===== config.mk =====
export PLATFORM = ihp-sg13g2
export DESIGN_NAME = acumulador_de_digitos_flat
export DESIGN_NICKNAME = d
export VERILOG_FILES = /design/src/rtl/acumulador_de_digitos_pkg.sv /design/src/rtl/acumulador_de_digitos_if.sv /design/src/rtl/detector_de_borda.sv /design/src/rtl/acumulador_de_digitos.sv /design/src/flat_wrapper.sv
export SDC_FILE = /design/constraint.sdc
export NUM_CORES = 1
export LEC_CHECK = 0
export BUFFER_PORTS_ARGS = -buffer_cell sg13g2_buf_2
export CAP_MARGIN = 20
export CORE_AREA = 18 18 96 99
export DETAILED_ROUTE_END_ITERATION = 16
export DIE_AREA = 0 0 114 117
export PLACE_DENSITY_LB_ADDON = 0.12
export SLEW_MARGIN = 20
export SYNTH_ARGS = -nofsm -noshare
export SYNTH_HDL_FRONTEND = slang
export SYNTH_HIERARCHICAL = 1
export SYNTH_SLANG_ARGS = --single-unit

===== constraint.sdc =====
create_clock -name clk -period 1.28 [get_ports clk]
set_input_delay 0.064 -clock clk [delete_from_list [all_inputs] [get_ports clk]]
set_output_delay 0.064 -clock clk [all_outputs]
set_load 0.005 [all_outputs]

===== src/rtl/acumulador_de_digitos_pkg.sv =====
// Shared types and key codes for the digit accumulator.
// Optional inactivity timeout is enabled with `define ACUMULADOR_TIMEOUT_EN.
package acumulador_pkg;

  typedef enum logic [1:0] {
    VAZIO,
    COLETANDO,
    CHEIO
  } estado_t;

  localparam logic [3:0] TECLA_ENTER = 4'hE;
  localparam logic [3:0] TECLA_CLEAR = 4'hF;

  function automatic logic eh_digito(logic [3:0] tecla);
    return (tecla <= 4'd9);
  endfunction

endpackage


===== src/rtl/acumulador_de_digitos_if.sv =====
// Keypad-side and result-side signals of the digit accumulator.
// master = keypad/consumer side, slave = accumulator.
interface acumulador_de_digitos_if #(
  parameter int N_DIGITOS = 4
);
  logic [3:0]                       tecla_value;
  logic                             tecla_valid;
  logic [4*N_DIGITOS-1:0]           buffer_out;
  logic [$clog2(N_DIGITOS+1)-1:0]   num_digitos;
  logic [4*N_DIGITOS-1:0]           senha_out;
  logic                             senha_valid;
  logic                             erro;
  logic                             timeout_pulse;

  modport master (
    output tecla_value, tecla_valid,
    input  buffer_out, num_digitos, senha_out, senha_valid, erro, timeout_pulse
  );

  modport slave (
    input  tecla_value, tecla_valid,
    output buffer_out, num_digitos, senha_out, senha_valid, erro, timeout_pulse
  );
endinterface


===== src/rtl/detector_de_borda.sv =====
// 1-bit rising-edge detector; the registered copy resets to VALOR_RESET so a
// level already high when reset releases does not count as an edge.
module detector_de_borda #(
  parameter logic VALOR_RESET = 1'b1
) (
  input  logic clk,
  input  logic rst,
  input  logic d,
  output logic borda
);

  logic tv_q_reg;

  always_ff @(posedge clk or posedge rst) begin
    if (rst) tv_q_reg <= VALOR_RESET;
    else     tv_q_reg <= d;
  end

  assign borda = d & ~tv_q_reg;

endmodule


===== src/rtl/acumulador_de_digitos.sv =====
// Accumulates keypad digits into a packed BCD buffer; E commits, F clears.
// Define ACUMULADOR_TIMEOUT_EN to discard stale entries after TIMEOUT_CICLOS.
module acumulador_de_digitos
  import acumulador_pkg::*;
#(
  parameter int N_DIGITOS      = 4,
  parameter int TIMEOUT_CICLOS = 1000
) (
  input logic               clk,
  input logic               rst,
  acumulador_de_digitos_if.slave bus
);

  localparam int W  = 4 * N_DIGITOS;
  localparam int CW = $clog2(N_DIGITOS + 1);
  localparam logic [CW-1:0] CONT_CHEIO = CW'(N_DIGITOS);

  if (N_DIGITOS < 1 || N_DIGITOS > 8 || TIMEOUT_CICLOS < 2) begin : g_param_invalido
    $error("acumulador_de_digitos: N_DIGITOS must be 1..8 and TIMEOUT_CICLOS >= 2");
  end

  estado_t         estado_reg;
  logic [W-1:0]    buffer_reg;
  logic [CW-1:0]   cont_reg;
  logic [W-1:0]    senha_reg;
  logic            senha_valid_reg;
  logic            erro_reg;
  logic            aceita;

  detector_de_borda #(.VALOR_RESET(1'b1)) u_borda (
    .clk   (clk),
    .rst   (rst),
    .d     (bus.tecla_valid),
    .borda (aceita)
  );

`ifdef ACUMULADOR_TIMEOUT_EN
  // TIMEOUT_CICLOS >= 2 keeps this width at least one bit.
  localparam int TW = $clog2(TIMEOUT_CICLOS);
  localparam logic [TW-1:0] TIMER_MAX = TW'(TIMEOUT_CICLOS - 1);
  logic [TW-1:0] timer_reg;
  logic          timeout_reg;
`endif

  always_ff @(posedge clk or posedge rst) begin
    if (rst) begin
      estado_reg      <= VAZIO;
      buffer_reg      <= '0;
      cont_reg        <= '0;
      senha_reg       <= '0;
      senha_valid_reg <= 1'b0;
      erro_reg        <= 1'b0;
`ifdef ACUMULADOR_TIMEOUT_EN
      timer_reg       <= '0;
      timeout_reg     <= 1'b0;
`endif
    end else begin
      senha_valid_reg <= 1'b0;
      erro_reg        <= 1'b0;
`ifdef ACUMULADOR_TIMEOUT_EN
      timeout_reg     <= 1'b0;
`endif
      if (aceita) begin
`ifdef ACUMULADOR_TIMEOUT_EN
        timer_reg <= '0;
`endif
        if (eh_digito(bus.tecla_value)) begin
          if (estado_reg == CHEIO) begin
            erro_reg <= 1'b1;
          end else begin
            // Shift happens only below capacity, so no digit falls off the top.
            buffer_reg <= (buffer_reg << 4) | W'(bus.tecla_value);
            cont_reg   <= cont_reg + 1'b1;
            estado_reg <= ((cont_reg + 1'b1) == CONT_CHEIO) ? CHEIO : COLETANDO;
          end
        end else if (bus.tecla_value == TECLA_ENTER) begin
          if (cont_reg != '0) begin
            senha_reg       <= buffer_reg;
            senha_valid_reg <= 1'b1;
            buffer_reg      <= '0;
            cont_reg        <= '0;
            estado_reg      <= VAZIO;
          end
        end else if (bus.tecla_value == TECLA_CLEAR) begin
          buffer_reg <= '0;
          cont_reg   <= '0;
          estado_reg <= VAZIO;
        end else begin
          erro_reg <= 1'b1;
        end
      end
`ifdef ACUMULADOR_TIMEOUT_EN
      else if (estado_reg == VAZIO) begin
        timer_reg <= '0;
      end else if (timer_reg == TIMER_MAX) begin
        buffer_reg  <= '0;
        cont_reg    <= '0;
        estado_reg  <= VAZIO;
        timeout_reg <= 1'b1;
        timer_reg   <= '0;
      end else begin
        timer_reg <= timer_reg + 1'b1;
      end
`endif
    end
  end

  assign bus.buffer_out  = buffer_reg;
  assign bus.num_digitos = cont_reg;
  assign bus.senha_out   = senha_reg;
  assign bus.senha_valid = senha_valid_reg;
  assign bus.erro        = erro_reg;
`ifdef ACUMULADOR_TIMEOUT_EN
  assign bus.timeout_pulse = timeout_reg;
`else
  assign bus.timeout_pulse = 1'b0;
`endif

endmodule

===== src/flat_wrapper.sv =====
// flat-port wrapper written by rule: the top's interface ports become plain ports
module acumulador_de_digitos_flat import acumulador_pkg::*;
#(
  parameter int N_DIGITOS      = 4,
  parameter int TIMEOUT_CICLOS = 1000
)
  (clk, rst, bus_tecla_value, bus_tecla_valid, bus_buffer_out, bus_num_digitos, bus_senha_out, bus_senha_valid, bus_erro, bus_timeout_pulse);
  acumulador_de_digitos_if #(.N_DIGITOS(N_DIGITOS)) bus_i ();
  input logic clk;
  input logic rst;
  input wire logic [$bits(bus_i.tecla_value)-1:0] bus_tecla_value;
  input wire logic [$bits(bus_i.tecla_valid)-1:0] bus_tecla_valid;
  output wire logic [$bits(bus_i.buffer_out)-1:0] bus_buffer_out;
  output wire logic [$bits(bus_i.num_digitos)-1:0] bus_num_digitos;
  output wire logic [$bits(bus_i.senha_out)-1:0] bus_senha_out;
  output wire logic [$bits(bus_i.senha_valid)-1:0] bus_senha_valid;
  output wire logic [$bits(bus_i.erro)-1:0] bus_erro;
  output wire logic [$bits(bus_i.timeout_pulse)-1:0] bus_timeout_pulse;
  assign bus_i.tecla_value = bus_tecla_value;
  assign bus_i.tecla_valid = bus_tecla_valid;
  assign bus_buffer_out = bus_i.buffer_out;
  assign bus_num_digitos = bus_i.num_digitos;
  assign bus_senha_out = bus_i.senha_out;
  assign bus_senha_valid = bus_i.senha_valid;
  assign bus_erro = bus_i.erro;
  assign bus_timeout_pulse = bus_i.timeout_pulse;
  acumulador_de_digitos #(.N_DIGITOS(N_DIGITOS), .TIMEOUT_CICLOS(TIMEOUT_CICLOS)) u_core (.clk(clk), .rst(rst), .bus(bus_i));
endmodule

==> metrics.cfg, run 1 <==
[sta]
fmax_mhz=864
finalCriticalPeriod_ps=1160
skew_ps=3.16
rsz0062_at_grt=no
tightest_slew_ps=223
fin_crit_sh=0.904
slew_violations=0
finalSetupViolations=0
drv_fanout=0
tns_ps=0
finalHoldViolCount=0
slew_headroom=0.911

[pwr]
power_leakage_nw=178
ir_drop_uv=4380
total_power_mw=3.12
cellPowerDensity_nw_per_um2=848

[grt]
grt_pass1_wl_um=7960
grt_max_degree=9
grt-busiest-layer=Metal2
gr-usage-metal3=0.0909
use_metal4=0
overflow=0
grt.total_usage=0.0559
metal2_usage=0.137
antenna_found_initial=0
grt_pass1_vias=1198

[floorplanning]
initial_utilization=0.505
pin_count=45
die_h_um=117
die_w_um=114
taps=0
coreArea_sq_um=6170
num_rows=21
die_area_sq_um=13300

[logic_synthesis]
ys_warn_count=5
syn_nets=133
syn_area_per_cell_sq_um=24.8
syn_area_sq_um=3120
netlist_instances=126
synth_seq_cells=40
ys_types=21
ys_seq_area_frac=0.628

[layout]
drive_above_1_share=0.321
nets=196
diodes=0
synthToLayoutAreaGrowth_pct=17.8

[setup_path]
timing.rr.start=u_core/bus.num_digitos[0]
critical_path_required_ps=1380
cp.arrival_ps=1260
start_kind=flip-flop
startpoint=u_core/bus.num_digitos[0]
cp_max_fo=8
worstSetupEndpointType=flip-flop
path_class=flip-flop to flip-flop

[route]
wl_metal3_um=2190
wl_metal4_um=72
vias_per_cell=5.79
first_iter_violations=38
wl_metal2_um=2750
totalWireLength_um=5000
wire_per_inst_um=26.8
num_vias=1083
drt_pass1_iterations=4
drc=0
postRouteAntennaNets=0

[cts]
cts-root-buf=buf_4
cts_tree=done
cts.clk_slew.worst_paths_ps=40
cts_setup_buffers=0
cts_made_buffers=9
cts.sinks=40
ctsResizeCount=0
hold_buffers=1
htreeDepth=3
cts_max_path_buffers=2
clock_latency_ps=220

[placed_design]
port-buffer-count=43
routabilityCongestion=0.481
hpwl_um=3770

[job]
timing.max_cap.violations=0

[worst_hold_path]
hp-class=primary input to asynchronous set/reset pin

[run_status]
status=finished, final reports clean

worst paths after layout:
path                                            end  slack (ps)  depth (start not counted)
max                         u_core/bus.senha_out[5]         120                          5
min                         u_core/u_borda/tv_q_reg          40                          2
max reg2reg                 u_core/bus.senha_out[5]         120                          5
min reg2reg                u_core/bus.senha_out[14]         320                          1
max in group asynchronous  u_core/bus.senha_out[13]         700                          4
min in group clk            u_core/bus.senha_out[2]         120                          3
layout make-up:
class | instances | area [sq um]
Inverter | 4 | 21.8
Sequential cell | 40 | 1960
Clock buffer | 9 | 131
Tie cell | 1 | 7.26
Multi-Input combinational cell | 76 | 1040
Fill cell | 317 | 2500
Timing Repair Buffer | 57 | 517
cells in the mapped netlist:
cell           instances  area (sq um)
a22oi_1                1          10.8
nor2b_1                3          27.2
mux2_1                37           671
buf_1                  1          7.26
inv_1                  4          21.8
and2_1                18           163
dfrbpq_1              40          1960
or3_1                  1          12.7
nand2_1                3          21.8
nand3_1                1          9.07
xnor2_1                1          14.5
nor3_2                 2          32.7
a21oi_1                1          9.07
nor2_1                 4          29.0
o21ai_1                1          9.07
tielo                  1          7.26
buf_8                  3          70.8
dlygate4sd2_1          1          14.5
nand2b_1               1          9.07
nor3_1                 1          9.07
or2_1                  1          9.07
critical path: stages (launching register included):
cell and delay (ps):
dfrbpq_1 240, or3_1 150, nand2_1 80, nor3_2 130, buf_1 240, mux2_1 210
cell families (layout without fill, tap and decap cells):
logic type	Yosys count	count (layout)	share of synthesized area
other cells	1	1	0.00233
simple gates	35	35	0.104
buf+inv	9	70	0.0366
xor+xnor	1	1	0.00465
compound gates	3	3	0.00930
flops	40	40	0.628
mux	37	37	0.215
power breakdown:
group / switching [mW] / internal [mW] / total (mW)
Combinational: 0.170 / 0.299 / 0.469
Sequential: 0.128 / 2.01 / 2.14
Clock: 0.251 / 0.257 / 0.508
Total: 0.549 / 2.57 / 3.12
metrics by stage:
stage	setup WS [ps]	cells	utilization	area, sq um	hold slack (ps)
floorplan	193	126	-	3120	115
global placement	126	177	0.571	3530	182
detailed placement	111	177	0.571	3530	186
CTS	105	187	0.595	3670	32.5
global route	21.3	187	0.595	3670	17.0
finish	123	187	0.595	3670	43.0
layout by cell type (no fill, tap or decap):
cell type,synthesis,final
nor2b_1,3,3
buf_2,0,48
buf_4,0,10
nor3_2,2,2
a21oi_1,1,1
mux2_1,37,37
tielo,1,1
a22oi_1,1,1
nand2b_1,1,1
inv_1,4,4
dfrbpq_1,40,40
or2_1,1,1
nor3_1,1,1
buf_1,1,7
nand3_1,1,1
o21ai_1,1,1
and2_1,18,18
dlygate4sd3_1,0,1
nand2_1,3,3
nor2_1,4,4
or3_1,1,1
xnor2_1,1,1
layer usage:
metal | part of all wire | vias up
Metal2 | 0.55 | 489
Metal5 | 0 | -
Metal1 | - | 586
Metal3 | 0.44 | 8
Metal4 | 0.014 | 0
(Power assumes the default switching activity.)
==> run 2, diff against run 1 <==
--- a/config.mk
+++ b/config.mk
@@ -9,5 +9,6 @@
 export CAP_MARGIN = 20
-export CORE_AREA = 18 18 96 99
+export CORE_AREA = 18 18 89 106
+export CTS_BUF_LIST = sg13g2_buf_8
 export DETAILED_ROUTE_END_ITERATION = 16
-export DIE_AREA = 0 0 114 117
+export DIE_AREA = 0 0 107 124
 export PLACE_DENSITY_LB_ADDON = 0.12
==> constraint.sdc (replaced) <==
create_clock -name clk -period 1.28 [get_ports clk]
set_input_delay 0.192 -clock clk [delete_from_list [all_inputs] [get_ports clk]]
set_output_delay 0.192 -clock clk [all_outputs]
set_load 0.005 [all_outputs]
==> run 2 against run 1 <==
Sequential share of layout area shrank 1.1 points. Critical path type unchanged. Worst setup slack gained 23 ps. Power grew 9.9%. Global-route usage shrank 0.059 points. First-iteration DRC count grew 76%. Utilization grew 1.6 points. Register-to-register slack gained 20 ps. Via count shrank 2.0%. Final cell count grew 0.53%. Highest routed layer unchanged.
==> metrics.cfg, run 2 (synthesized netlist as in run 1, its figures left out) <==
[setup_path]
cp_max_fo=6  ; -2
critical_path_required_ps=1330  ; -50 ps
r2r.worst_path.cells=5  ; unchanged
worstSetupPathDepth=5  ; unchanged
crit_family=simple AND/OR/NAND/NOR gates
cp.arrival_ps=1180  ; -80 ps
crit_path_cell_trace=or3_1 > nand2_1 > nor3_2 > buf_1 > mux2_1
path_buf_inv=1  ; unchanged
timing.rr.start=u_core/bus.num_digitos[0]
path_class=flip-flop to flip-flop
slowest_stage=dfrbpq_1
max_stage_delay_ps=240  ; about the same
rrSetupSlack_ps=150  ; +20 ps
r2r-end=u_core/bus.senha_out[3]
startpoint=u_core/bus.num_digitos[0]
critPathCapture=u_core/bus.senha_out[3]
worstSetupEndpointType=flip-flop
start_kind=flip-flop

[grt]
antenna_found_initial=0  ; unchanged
grt_pass1_wl_um=7780  ; -2.2%
overflow=0  ; unchanged
grt.total_usage=0.0553  ; -0.000593
grt_pass1_vias=1182  ; -1.3%
grt_max_degree=9  ; unchanged

[route]
postRouteAntennaNets=0  ; unchanged
num_vias=1061  ; -2.0%
first_iter_violations=67  ; +76%
wire_per_inst_um=26.8  ; +0.22%
drc=0  ; unchanged
wl_metal2_um=2800  ; +2.0%
totalWireLength_um=5040  ; +0.76%
drt_pass1_iterations=4  ; unchanged
vias_per_cell=5.64  ; -2.6%
wl_metal4_um=44  ; -39%
wl_metal3_um=2200  ; +0.46%

[cts]
cts_tree=done
cts-root-buf=buf_8
cts.sinks=40  ; unchanged
cts.clk_slew.worst_paths_ps=30  ; about the same
hold_buffers=0  ; -1
cts_made_buffers=9  ; unchanged
ctsResizeCount=0  ; unchanged
htreeDepth=3  ; unchanged
cts_setup_buffers=0  ; unchanged
cts_max_path_buffers=2  ; unchanged
clock_latency_ps=170  ; -50 ps

[layout]
synthToLayoutAreaGrowth_pct=20.2
diodes=0  ; unchanged
nets=197  ; +0.51%
drive_above_1_share=0.319  ; -0.00171
final_cell_mix=buf_2 (49), dfrbpq_1 (40), mux2_1 (37)
final_common_cell=buf_2

[sta]
tightest_slew_ps=220  ; -3.33 ps
drv_fanout=0  ; unchanged
finalHoldViolCount=0  ; unchanged
fin_crit_sh=0.886  ; -0.0182
setup_ws_ps=146  ; +23.2 ps
slew_headroom=0.912  ; +0.00133
finalSetupViolations=0  ; unchanged
skew_ps=1.48  ; -1.68 ps
finalCriticalPeriod_ps=1130  ; -23.2 ps
fmax_mhz=882  ; +2.0%
tns_ps=0  ; unchanged
rsz0062_at_grt=no
slew_violations=0  ; unchanged

[floorplanning]
coreArea_sq_um=6130  ; -0.62%
pin_count=45  ; unchanged
die_area_sq_um=13300  ; -0.52%
taps=0  ; unchanged
initial_utilization=0.508  ; +0.00314
die_h_um=124  ; +6.0%
die_w_um=107  ; -6.1%
num_rows=23  ; +9.5%

[pwr]
power_leakage_nw=174  ; -2.4%
pwr-share-comb=0.138  ; -0.012
power_switching_share=0.174  ; -0.00223
cellPowerDensity_nw_per_um2=914  ; +7.7%
pwr-share-clk=0.237  ; +0.074
ir_drop_uv=6720  ; +54%
p_int_mw=2.83  ; +10%
switching_power_mw=0.595  ; +8.5%
seq_power_share=0.625  ; -0.061

[placed_design]
routabilityCongestion=0.486  ; +1.0%
dp_slack_ps=72.3  ; -39.1 ps
port-buffer-count=43  ; unchanged
hpwl_um=3960  ; +5.1%

[run_status]
status=finished, final reports clean

[worst_hold_path]
hp-class=primary input to flip-flop

[job]
timing.max_cap.violations=0  ; unchanged

[run 2: how the worst min path moves through the flow]
stage,slack [ps],from,end,cells after the start
5_1_grt,130,bus_tecla_valid,u_core/u_borda/tv_q_reg,2
6_report,140,bus_tecla_valid,u_core/u_borda/tv_q_reg,2
3_3_place_gp,310,u_core/estado_reg[0],u_core/estado_reg[0],1
2_1_floorplan,240,bus_tecla_valid,u_core/u_borda/tv_q_reg,1
4_1_cts,130,bus_tecla_valid,u_core/u_borda/tv_q_reg,2
3_5_place_dp,310,u_core/bus.senha_out[12],u_core/bus.senha_out[12],1
[run 2: per-layer routing]
layer,up-vias,share of wire,GRT usage
Metal3,10,0.44,0.0836
Metal1,583,-,-
Metal2,468,0.56,0.143
Metal4,0,0.0087,0
Metal5,-,0,0
[run 2: cell type report]
class	instances	area, sq um
Inverter	4	21.8
Timing Repair Buffer	58	510
Sequential cell	40	1960
Multi-Input combinational cell	76	1040
Tie cell	1	7.26
Fill cell	310	2390
Clock buffer	9	212
[run 2: through the flow]
stage	cells	power (mW)	utilization	area, sq um	hold WS, ps
after global placement	179	2.62	0.576	3540	307
after detailed placement	179	2.64	0.576	3540	309
after global routing	188	3.56	0.611	3750	128
after floorplan	126	2.40	-	3120	243
after CTS	188	3.46	0.611	3750	133
final	188	3.43	0.611	3750	140
[run 2: power by group through the flow]
| stage | logic, mW | clock network (mW) | registers, mW |
|---|---|---|---|
| after CTS | 0.486 | 0.830 | 2.14 |
| after global routing | 0.521 | 0.874 | 2.17 |
| after detailed placement | 0.485 | 0 | 2.16 |
| final | 0.474 | 0.812 | 2.14 |
| after floorplan | 0.268 | 0 | 2.13 |
| after global placement | 0.471 | 0 | 2.15 |
[run 2: worst register-to-register path: cells and delay by family (launching register included)]
kind | cells | stage delay, ps
multiplexers | 1 | 200
buffers and inverters | 1 | 210
AND/OR/NAND/NOR | 3 | 370
flip-flops | 1 | 240
